$ cat src/rtl/dmem_store_arbiter.sv
// Single Dmem port owner: in-order retired-store queue drained in the background, one outstanding load.
// Optional store-to-load forwarding of exact WORD matches under `DMEM_STORE_FWD_EN.

module dmem_sq_match #(
  parameter int XLEN = 32
) (
  input  logic [XLEN-1:0] entry_addr,
  input  logic [XLEN-1:0] ld_addr,
  output logic            word_hit
);
  assign word_hit = entry_addr[XLEN-1:2] == ld_addr[XLEN-1:2];
endmodule

module dmem_store_arbiter #(
  parameter int SQ_DEPTH = 4,
  parameter int XLEN     = 32
) (
  input  logic                      clock,
  input  logic                      reset_n,
  input  logic                      st_valid,
  input  logic [1:0]                st_size,
  input  logic [XLEN-1:0]           st_addr,
  input  logic [XLEN-1:0]           st_data,
  output logic                      st_full,
  output logic [$clog2(SQ_DEPTH):0] sq_count,
  input  logic                      ld_req,
  input  logic [XLEN-1:0]           ld_addr,
  input  logic [1:0]                ld_size,
  output logic                      ld_grant,
  output logic                      ld_done,
  output logic [XLEN-1:0]           ld_data,
  output logic [1:0]                proc2Dmem_command,
  output logic [XLEN-1:0]           proc2Dmem_addr,
  output logic [63:0]               proc2Dmem_data,
  output logic [1:0]                proc2Dmem_size,
  input  logic [3:0]                mem2proc_response,
  input  logic [3:0]                mem2proc_tag,
  input  logic [63:0]               mem2proc_data
);
  localparam int PW = $clog2(SQ_DEPTH);
  localparam int CW = PW + 1;
  localparam logic [1:0] BUS_NONE  = 2'd0;
  localparam logic [1:0] BUS_LOAD  = 2'd1;
  localparam logic [1:0] BUS_STORE = 2'd2;
  localparam logic [1:0] MEM_WORD  = 2'd2;

  typedef enum logic {IDLE, LD_WAIT} ld_state_t;

  ld_state_t                       state;
  logic [3:0]                      tag_q;
  logic                            half_q;
  logic [PW-1:0]                   head, tail;
  logic [CW-1:0]                   count;
  logic [SQ_DEPTH-1:0][XLEN-1:0]   q_addr;
  logic [SQ_DEPTH-1:0][XLEN-1:0]   q_data;
  logic [SQ_DEPTH-1:0][1:0]        q_size;
  logic [SQ_DEPTH-1:0]             hit;
  logic                            blocked, fwd_hit, tag_hit;
  logic                            empty, load_sel, store_sel, accepted, enq, deq;
  logic [PW-1:0]                   idx;
`ifdef DMEM_STORE_FWD_EN
  logic [PW-1:0]                   young;
`endif

  for (genvar g = 0; g < SQ_DEPTH; g++) begin : g_match
    dmem_sq_match #(.XLEN(XLEN)) u_match (
      .entry_addr (q_addr[g]),
      .ld_addr    (ld_addr),
      .word_hit   (hit[g])
    );
  end

  // Walk occupied slots oldest to youngest; the last hit is the youngest match.
  always_comb begin
    blocked = 1'b0;
    idx     = head;
`ifdef DMEM_STORE_FWD_EN
    young   = head;
`endif
    for (int k = 0; k < SQ_DEPTH; k++) begin
      idx = head + PW'(k);
      if (k < int'(count) && hit[idx]) begin
        blocked = 1'b1;
`ifdef DMEM_STORE_FWD_EN
        young   = idx;
`endif
      end
    end
  end

`ifdef DMEM_STORE_FWD_EN
  assign fwd_hit = (state == IDLE) && ld_req && blocked && (q_addr[young] == ld_addr) &&
                   (q_size[young] == ld_size) && (ld_size == MEM_WORD);
`else
  assign fwd_hit = 1'b0;
`endif

  assign sq_count  = count;
  assign st_full   = count == CW'(SQ_DEPTH);
  assign empty     = count == '0;
  assign accepted  = mem2proc_response != 4'd0;
  assign load_sel  = !st_full && (state == IDLE) && ld_req && !blocked;
  assign store_sel = !load_sel && !empty;
  assign deq       = store_sel && accepted;
  assign enq       = st_valid && !st_full;
  assign ld_grant  = load_sel && accepted;
  assign tag_hit   = (state == LD_WAIT) && (mem2proc_tag != 4'd0) && (mem2proc_tag == tag_q);
  assign ld_done   = tag_hit || fwd_hit;

  always_comb begin
    ld_data = '0;
    if (tag_hit)
      ld_data = half_q ? mem2proc_data[63:32] : mem2proc_data[31:0];
`ifdef DMEM_STORE_FWD_EN
    else if (fwd_hit)
      ld_data = q_data[young];
`endif
  end

  always_comb begin
    proc2Dmem_command = BUS_NONE;
    proc2Dmem_addr    = '0;
    proc2Dmem_data    = '0;
    proc2Dmem_size    = '0;
    if (load_sel) begin
      proc2Dmem_command = BUS_LOAD;
      proc2Dmem_addr    = ld_addr;
      proc2Dmem_size    = ld_size;
    end else if (store_sel) begin
      proc2Dmem_command = BUS_STORE;
      proc2Dmem_addr    = q_addr[head];
      proc2Dmem_size    = q_size[head];
      proc2Dmem_data    = q_addr[head][2] ? {q_data[head], 32'h0} : {32'h0, q_data[head]};
    end
  end

  // Payload storage carries no reset; occupancy is tracked by the pointers and count.
  always_ff @(posedge clock) begin
    if (enq) begin
      q_addr[tail] <= st_addr;
      q_data[tail] <= st_data;
      q_size[tail] <= st_size;
    end
  end

  always_ff @(posedge clock or negedge reset_n) begin
    if (!reset_n) begin
      head   <= '0;
      tail   <= '0;
      count  <= '0;
      state  <= IDLE;
      tag_q  <= '0;
      half_q <= 1'b0;
    end else begin
      if (enq) tail <= tail + PW'(1);
      if (deq) head <= head + PW'(1);
      case ({enq, deq})
        2'b10:   count <= count + CW'(1);
        2'b01:   count <= count - CW'(1);
        default: count <= count;
      endcase
      case (state)
        IDLE: if (ld_grant) begin
          state  <= LD_WAIT;
          tag_q  <= mem2proc_response;
          half_q <= ld_addr[2];
        end
        LD_WAIT: if (tag_hit) state <= IDLE;
        default: state <= IDLE;
      endcase
    end
  end
endmodule

$ cat config.mk
export PLATFORM = asap7
export DESIGN_NAME = dmem_store_arbiter
export DESIGN_NICKNAME = d
export VERILOG_FILES = /design/src/rtl/dmem_store_arbiter.sv
export SDC_FILE = /design/constraint.sdc
export NUM_CORES = 1
export LEC_CHECK = 0
export CORE_MARGIN = 1
export CORE_UTILIZATION = 64
export CORNER = WC
export DETAILED_ROUTE_END_ITERATION = 10
export DONT_BUFFER_PORTS = 1
export PLACE_DENSITY = 0.86
export SKIP_CTS_REPAIR_TIMING = 1
export SYNTH_ARGS = -nofsm -noshare
export SYNTH_HDL_FRONTEND = slang
export SYNTH_SLANG_ARGS = --single-unit
export TNS_END_PERCENT = 100
$ cat constraint.sdc
# times in ps, capacitances in fF
create_clock -name clock -period 1860 [get_ports clock]
set_input_delay 93 -clock clock [delete_from_list [all_inputs] [get_ports clock]]
set_output_delay 93 -clock clock [all_outputs]
set_load 2 [all_outputs]
==> metrics.md, run 1 <==
| Metric | Value |
|---|---|
| Status | `completed` |
| #FFs+latches synth | `277` |
| XOR/XNOR share of the synthesized area | `under 10%` |
| Gate Count Post-Synth | `roughly 1900` |
| CP most frequent cell | `INVx3` |
| Final ANT Viol Nets | `0` |
| Seq/Total Area, Yosys | `a little over a third` |
| Sum of negative setup slack | `0 ps` |
| Port Buffers | `0` |
| Req. time, crit path | `1767 ps` |
| Post-place setup slack | `around 720 ps` |
| Post-synthesis adder-cell area fraction | `0.115%` |
| Crit path max fanout | `56` |
| Slew Viols, Final | `0` |
| Vias/cell | `7.81` |
| Hold/Removal Path Class | `in2reg` |
| Crit Path Class | `reg2out` |
| Drt total wl | `about 5.3 mm` |
| Max incr delay on CP | `roughly 170 ps` |
| Die X | `around 21 um` |
| GRT Util Overall | `13.4%` |
| Clock Sinks | `between 200 and 300` |
| Iteration-0 DRC Markers | `409` |
| CTS Buf Count | `36` |
| First-pass detailed-route iteration total | `4` |
| WL M3 | `around 2.5 mm` |
| Final worst slack | `approximately 530 ps` |
| DRT M2 WL | `1.77 mm` |
| Worst vdd ir | `approximately 1200 uV` |
| H-tree depth | `2` |
| Largest family of logic cells by synthesized area | `compound AO/OA/AOI/OAI gates` |
| Remaining Overflow, GRT | `0` |
| Vias | `17000` |
| Buf/Inv on CP | `4` |
| LEAKAGE | `around 2.8 uW` |
| Combinational share of power | `54.4%` |
| Initial Util | `between 60% and 70%` |
| Layout Skew | `around 11 ps` |
| Int Power | `roughly 620 uW` |
| RSZ-0062 raised after global routing | `false` |
| Synth async-reset ratio | `4.69%` |
| Fmax achieved | `approximately 750 MHz` |
| Post-Syn Area | `roughly 230 um^2` |
| Syn Area/Cell | `between 0.1 and 0.15 um^2` |
| Crit-path slowest cell | `DFFASRHQNx1` |
| Die H | `20.9 um` |
| Core Area | `approximately 350 um^2` |
| Max_cap viols | `0` |
| Worst-Skew Late Latency | `between 100 and 150 ps` |
| Slew margin rel. | `approximately 6.3%` |
| Clock power share | `between 10% and 20%` |
| Critical path arrival | `~1200 ps` |
| HPWL Detailed | `about 3.5 mm` |
| Hold Vio Cnt, Final | `0` |
| RD Place Congestion | `about 0.6` |
| Avg WL per Cell | `2.44 um` |
| Clock slew seen by the registers of the worst setup and hold paths | `around 22 ps` |
| Pin count of the biggest net entering global routing | `110` |
| Share of layout cells above drive strength 1 | `38.7%` |
| M4 WL | `approximately 760 um` |
| Power Density | `3940 mW/mm^2` |
| Minimum clock period | `about 1300 ps` |
| CP cell instances | `BUFx3 > INVx3 > AND2x2 > OR4x1 > AO21x1 > NAND3x2 > INVx3 > OR3x1 > BUFx2 > NOR2x1` |
| Synthesis Warnings | `1` |
| Final Setup Violations | `0` |
| Net Switching | `364 uW` |
| Seq pwr share | `33.8%` |
| Top delay family on crit path | `buffers and inverters` |
| FP Rows | `roughly 70` |
| CP startpoint kind | `flop` |
| First-pass GRT wire length | `7.55 mm` |
| Simple-Gate Fraction of Synth Area | `about a quarter` |
| Tcrit/Tclk final | `a little under three quarters` |
| Number of global-route vias before repair | `14300` |
| Compound-Gate Fraction of Synth Area | `24.6%` |
| Clock Path Buffers | `3` |
| Die Area | `437 um^2` |
| Synth unique cells | `38` |
| Actual slew at the worst max-slew pin | `about 300 ps` |
| I/O pin cnt | `314` |
| Fillers | `roughly 1600` |
| Final net count | `around 2200` |
| CTS tree | `built` |
| Antenna cell count | `0` |
| Root Buffer | `BUFx4` |
| P&R area growth vs syn | `9.35%` |
| Sequential Area | `just over 80 um^2` |
| DRC | `0` |
| Sw frac | `36.9%` |
| Area of the multi-input gates | `130 um^2` |
| Top_reg_cell synth | `DFFHQNx1` |
| CP endpoint kind | `primary output` |
[power by group through the flow]
| stage | logic (uW) | clock network (uW) | registers [uW] |
|---|---|---|---|
| after floorplan | 465 | 0 | 328 |
| after global placement | 492 | 0 | 336 |
| after detailed placement | 498 | 0 | 337 |
| after CTS | 500 | 116 | 333 |
| after global routing | 558 | 121 | 338 |
| final | 536 | 116 | 333 |
[cell type report]
cell class / instances / area share [%]
Clock buffer: 58 / 3.37
Clock inverter: 3 / 0.111
Inverter: 147 / 2.59
Multi-Input combinational cell: 1293 / 52.0
Sequential cell: 277 / 32.7
Tap cell: 138 / 1.61
Tie cell: 13 / 0.227
Timing Repair Buffer: 241 / 7.39
[kinds of logic (layout without fill, tap and decap cells)]
logic type                 count (synthesis)  after routing
buffers and inverters                    285            449
adders and majority gates                  2              2
other                                      1             13
and+or+nand+nor                          608            608
DFF                                      277            277
xor gates and xnor gates                 117            117
AOI/OAI and AO/OA                        566            566
[cell usage after synthesis, types with 2 or more instances]
| library cell | number | area share [%] |
|---|---|---|
| AO21x1 | 341 | 13 |
| DFFHQNx1 | 264 | 34 |
| NOR2x1 | 258 | 9.9 |
| OA211x2 | 167 | 8.5 |
| INVx1 | 146 | 2.8 |
| AND2x2 | 143 | 5.5 |
| NAND2x1 | 137 | 5.2 |
| BUFx2 | 128 | 4.1 |
| XNOR2x2 | 107 | 7.5 |
| OR4x1 | 39 | 1.7 |
| OA21x2 | 36 | 1.6 |
| DFFASRHQNx1 | 13 | 2.2 |
| NOR2x2 | 10 | 0.64 |
| BUFx3 | 7 | 0.27 |
| OR2x2 | 6 | 0.23 |
| XOR2x2 | 6 | 0.42 |
| AND3x1 | 5 | 0.19 |
| OAI22x1 | 5 | 0.32 |
| OR3x1 | 5 | 0.19 |
| XNOR2x1 | 4 | 0.31 |
| AO221x1 | 3 | 0.19 |
| AO22x1 | 3 | 0.17 |
| BUFx6f | 3 | 0.19 |
| OAI21x1 | 3 | 0.15 |
| MAJx2 | 2 | 0.11 |
| OA33x2 | 2 | 0.13 |
| OR5x1 | 2 | 0.10 |
[stage by stage]
step	utilization [%]	hold WS [ps]	total power [uW]	cells	cell area, um^2
2_1_floorplan	-	64.8	793	1868	229
3_3_place_gp	64.1	65.1	828	1890	225
3_5_place_dp	64.1	65.0	835	1890	225
4_1_cts	66.6	-87.7	949	1951	234
5_1_grt	71.3	-0.0758	1020	2170	250
6_report	71.3	7.51	986	2170	250
[per-layer routing]
metal / vias to the layer above / GRT usage [%] / part of all wire, %
M6: 0 / 0 / 0
M1: 6448 / - / -
M5: 0 / 4.53 / 4.5
M4: 263 / 5.46 / 14
M3: 1390 / 26.4 / 48
M2: 8852 / 29.7 / 33
M7: - / 0 / 0
[worst register-to-register path, delay by kind of cell, from the launching register on]
kind / cells / stage delay (ps)
DFF: 1 / 171
AOI/OAI and AO/OA: 3 / 102
and+or+nand+nor: 4 / 266
buffers and inverters: 4 / 415
[path summary, 6_finish.rpt]
| path | start | endpoint | slack, ps | depth (start not counted) |
|---|---|---|---|---|
| max in group asynchronous | reset_n | head[1] | 1799 | 4 |
| worst max-delay path | head[1] | proc2Dmem_data[0] | 535 | 10 |
| worst min-delay path | st_valid | tail[1] | 8 | 3 |
| min in group asynchronous | reset_n | tag_q[0] | 26 | 4 |
| worst min register to register | state | state | 95 | 1 |
| worst max register to register | head[1] | sq_count[1] | 901 | 11 |
[state kept, by name, indices dropped and copies added (netlist names)]
signal    flops
q_data      128
tail          2
sq_count      3
head          2
q_addr      128
tag_q         4
half_q        1
q_size        8
state         1
[cells in the final DEF, fill, tap and decap left out, types with 13 or more instances in the layout]
master and count:
TIEHIx1 13, OR4x1 39, OA21x2 36, INVx1 145, DFFASRHQNx1 13, XNOR2x2 107
NOR2x1 258, AND2x2 143, DFFHQNx1 264, BUFx2 246, NAND2x1 137, BUFx8 34
AO21x1 341, OA211x2 167
No activity file was read; power rests on OpenSTA's default activity.
==> run 2: changes to the inputs <==
--- a/config.mk
+++ b/config.mk
@@ -5,6 +5,7 @@
 export SDC_FILE = /design/constraint.sdc
 export NUM_CORES = 1
 export LEC_CHECK = 0
+export ABC_AREA = 1
 export CORE_MARGIN = 1
 export CORE_UTILIZATION = 64
 export CORNER = WC
==> constraint.sdc (replaced) <==
# times in ps, capacitances in fF
create_clock -name clock -period 1380 [get_ports clock]
set_input_delay 69 -clock clock [delete_from_list [all_inputs] [get_ports clock]]
set_output_delay 69 -clock clock [all_outputs]
set_load 2 [all_outputs]
==> metrics.md, run 2 <==
| Metric | Value |
|---|---|
| Worst-Skew Late Latency | `140 ps (-4 ps)` |
| Hold Vio Cnt, Final | `0 (unchanged)` |
| Synthesis Warnings | `1 (unchanged)` |
| Antenna cell count | `0 (unchanged)` |
| Root Buffer | `BUFx4` |
| Slew Viols, Final | `0 (unchanged)` |
| Worst Setup SP | `head[1]` |
| #FFs+latches synth | `277 (unchanged)` |
| Share of layout cells above drive strength 1 | `33.1% (-5.6 points)` |
| Synth async-reset ratio | `4.69% (unchanged)` |
| First-pass detailed-route iteration total | `4 (unchanged)` |
| H-tree depth | `2 (unchanged)` |
| Most common cell after layout, fill and taps aside | `AO21x1` |
| CP endpoint | `proc2Dmem_data[34]` |
| I/O pin cnt | `314 (unchanged)` |
| Clock power share | `10.6% (-1.2 points)` |
| Sum of negative setup slack | `0 ps (unchanged)` |
| Worst vdd ir | `2040 uV (+68%)` |
| Int Power | `855 uW (+38%)` |
| Top_reg_cell synth | `DFFHQNx1` |
| Fmax achieved | `between 1000 and 1500 MHz` |
| Gate Count Post-Synth | `1930 (+4.0%)` |
| Clock slew seen by the registers of the worst setup and hold paths | `23 ps (+2 ps)` |
| Critical path arrival | `922 ps (-310 ps)` |
| Syn Area/Cell | `0.126 um^2 (+1.8%)` |
| Most frequent cell after synthesis | `AO21x1` |
| Drt total wl | `5.37 mm (+1.6%)` |
| R2R Path End | `q_addr[0]` |
| Die X | `21.5 um (+2.6%)` |
| Power Density | `5470 mW/mm^2 (+39%)` |
| Remaining Overflow, GRT | `0 (unchanged)` |
| GRT Util Overall | `12.7% (-0.77 points)` |
| CP startpoint kind | `flop` |
| Vias/cell | `7.67 (-1.8%)` |
| P&R area growth vs syn | `8.49%` |
| Leading cell types in the layout, fill and taps excluded | `AO21x1 (439), NOR2x1 (424), BUFx2 (308)` |
| Seq/Total Area, Yosys | `33.8% (-2.0 points)` |
| Power consumption | `1440 uW (+46%)` |
| Final Setup Violations | `0 (unchanged)` |
| Worst R2R Setup Slack | `610 ps (-291 ps)` |
| LEAKAGE | `2.80 uW (+0.69%)` |
| CTS tree | `built` |
| Minimum clock period | `991 ps` |
| Req. time, crit path | `1311 ps (-456 ps)` |
| Initial Util | `65.2% (about the same)` |
| RSZ-0062 raised after global routing | `false` |
| Final net count | `2284 (+4.5%)` |
| Synth top area share | `31.8% (-1.9 points)` |
| Vias | `17400 (+2.8%)` |
| Layout Skew | `11.3 ps (+0.671 ps)` |
| Max_cap viols | `0 (unchanged)` |
| Crit path max fanout | `100 (+79%)` |
| Net Switching | `580 uW (+59%)` |
| Sw frac | `40.3% (+3.4 points)` |
| Synth top cells by count | `AO21x1 (439), NOR2x1 (424), DFFHQNx1 (264)` |
| Combinational share of power | `57.4% (+3.0 points)` |
| Clock Sinks | `277 (unchanged)` |
| WL M3 | `2.54 mm (+0.71%)` |
| Hold/Removal Path Class | `in2async` |
| Pin count of the biggest net entering global routing | `101 (-8.2%)` |
| Die Area | `461 um^2 (+5.3%)` |
| Avg WL per Cell | `2.37 um (-2.9%)` |
| Clock Path Buffers | `3 (unchanged)` |
| Actual slew at the worst max-slew pin | `316 ps (+16.7 ps)` |
| Number of global-route vias before repair | `14300 (-0.47%)` |
| First-pass GRT wire length | `7.58 mm (+0.29%)` |
| Worst hold slack | `8.88 ps (+1.37 ps)` |
| Iteration-0 DRC Markers | `361 (-12%)` |
| Slew margin rel. | `1.10% (-5.2 points)` |
| Synth area leader | `DFFHQNx1` |
| Biggest regs | `q_addr: 128 flops, q_data: 128 flops, q_size: 8 flops` |
| Crit Path Class | `reg2out` |
| Tcrit/Tclk final | `a little under three quarters` |
| Util after Layout | `70.8% (-0.53 points)` |
| Status | `completed` |
| Post-Syn Area | `242 um^2 (+5.9%)` |
| Port Buffers | `0 (unchanged)` |
| M4 WL | `827 um (+9.5%)` |
| Final ANT Viol Nets | `0 (unchanged)` |
| FP Rows | `71 (+2.9%)` |
| DRT M2 WL | `1.81 mm (+2.4%)` |
| FF-to-FF Start | `sq_count[1]` |
| Fillers | `1792 (+9.6%)` |
| Synth unique cells | `37 (-2.6%)` |
| Synth area leaders | `DFFHQNx1 (32%), AO21x1 (16%), NOR2x1 (15%), XNOR2x2 (5.2%), BUFx2 (4.5%)` |
| RD Place Congestion | `0.578 (-3.6%)` |
| Worst r2r path cells | `9 (-2)` |
| HPWL Detailed | `3.45 mm (-1.5%)` |
| CTS Buf Count | `36 (unchanged)` |
| Die H | `21.5 um (+2.6%)` |
| DRC | `0 (unchanged)` |
| Core Area | `372 um^2 (+5.8%)` |
| CP endpoint kind | `primary output` |
| Seq pwr share | `32.0% (-1.8 points)` |
run 2: changes by cell type after synthesis, moves of 25 or more:
cell,delta
OA211x2,-166
INVx1,-87
OAI21x1,+74
OR4x1,-38
AND2x2,-70
NOR2x1,+166
NOR2x2,+25
OA21x2,+34
XOR2x2,+56
NAND2x1,-68
AO32x1,+32
XNOR2x2,-29
AO21x1,+98
run 2: power by group through the flow:
stage	Combinational, uW	Clock, uW	Sequential [uW]
finish	825	152	460
global route	861	159	467
CTS	778	153	459
detailed placement	775	0	465
global placement	768	0	463
floorplan	763	0	454
run 2: layout make-up:
class | instances | area, um^2 | area share [%]
Sequential cell | 277 | 81.9 | 31.2
Multi-Input combinational cell | 1410 | 142 | 54.1
Clock buffer | 56 | 8.16 | 3.11
Inverter | 64 | 2.97 | 1.13
Tap cell | 142 | 4.14 | 1.57
Clock inverter | 3 | 0.219 | 0.0832
Tie cell | 13 | 0.569 | 0.216
Timing Repair Buffer | 306 | 22.7 | 8.63
run 2: per-layer routing:
metal	up-vias	track usage, %	share of wire, %
M7	-	0	0
M1	6638	-	-
M3	1357	24.5	47
M5	0	3.25	3.6
M4	207	5.98	15
M6	0	0	0
M2	9221	28.4	34
run 2: cells by family after synthesis:
logic type	count (synthesis)	share of synthesized area [%]
AOI/OAI and AO/OA	636	25.0
and+or+nand+nor	631	24.2
DFF	277	33.8
buffers and inverters	242	7.48
xor gates and xnor gates	143	9.48
other	1	0.0180
run 2: worst max-delay path: stages, from the launching register on:
cell	delay [ps]
DFFASRHQNx1	104
BUFx5	123
XOR2x2	74
AO21x1	42
INVx1	22
AOI21x1	17
AOI21x1	28
NAND2x1	30
OAI21x1	40
NOR2x1	37
INVx2	63
BUFx2	122
NOR2x1	64
run 2: how the worst min path moves through the flow:
stage | startpoint | to | slack [ps]
after global placement | reset_n | half_q | 42
after detailed placement | reset_n | tag_q[2] | 42
final | reset_n | half_q | 9
after global routing | st_data[24] | q_data[24] | 5
after CTS | reset_n | head[1] | -109
after floorplan | reset_n | half_q | 41
run 2: metrics by stage:
step / setup WS [ps] / cells / area (um^2)
after floorplan: 805 / 1942 / 243
after global placement: 540 / 1926 / 234
after detailed placement: 529 / 1926 / 234
after CTS: 375 / 1985 / 242
after global routing: 336 / 2271 / 263
final: 389 / 2271 / 263
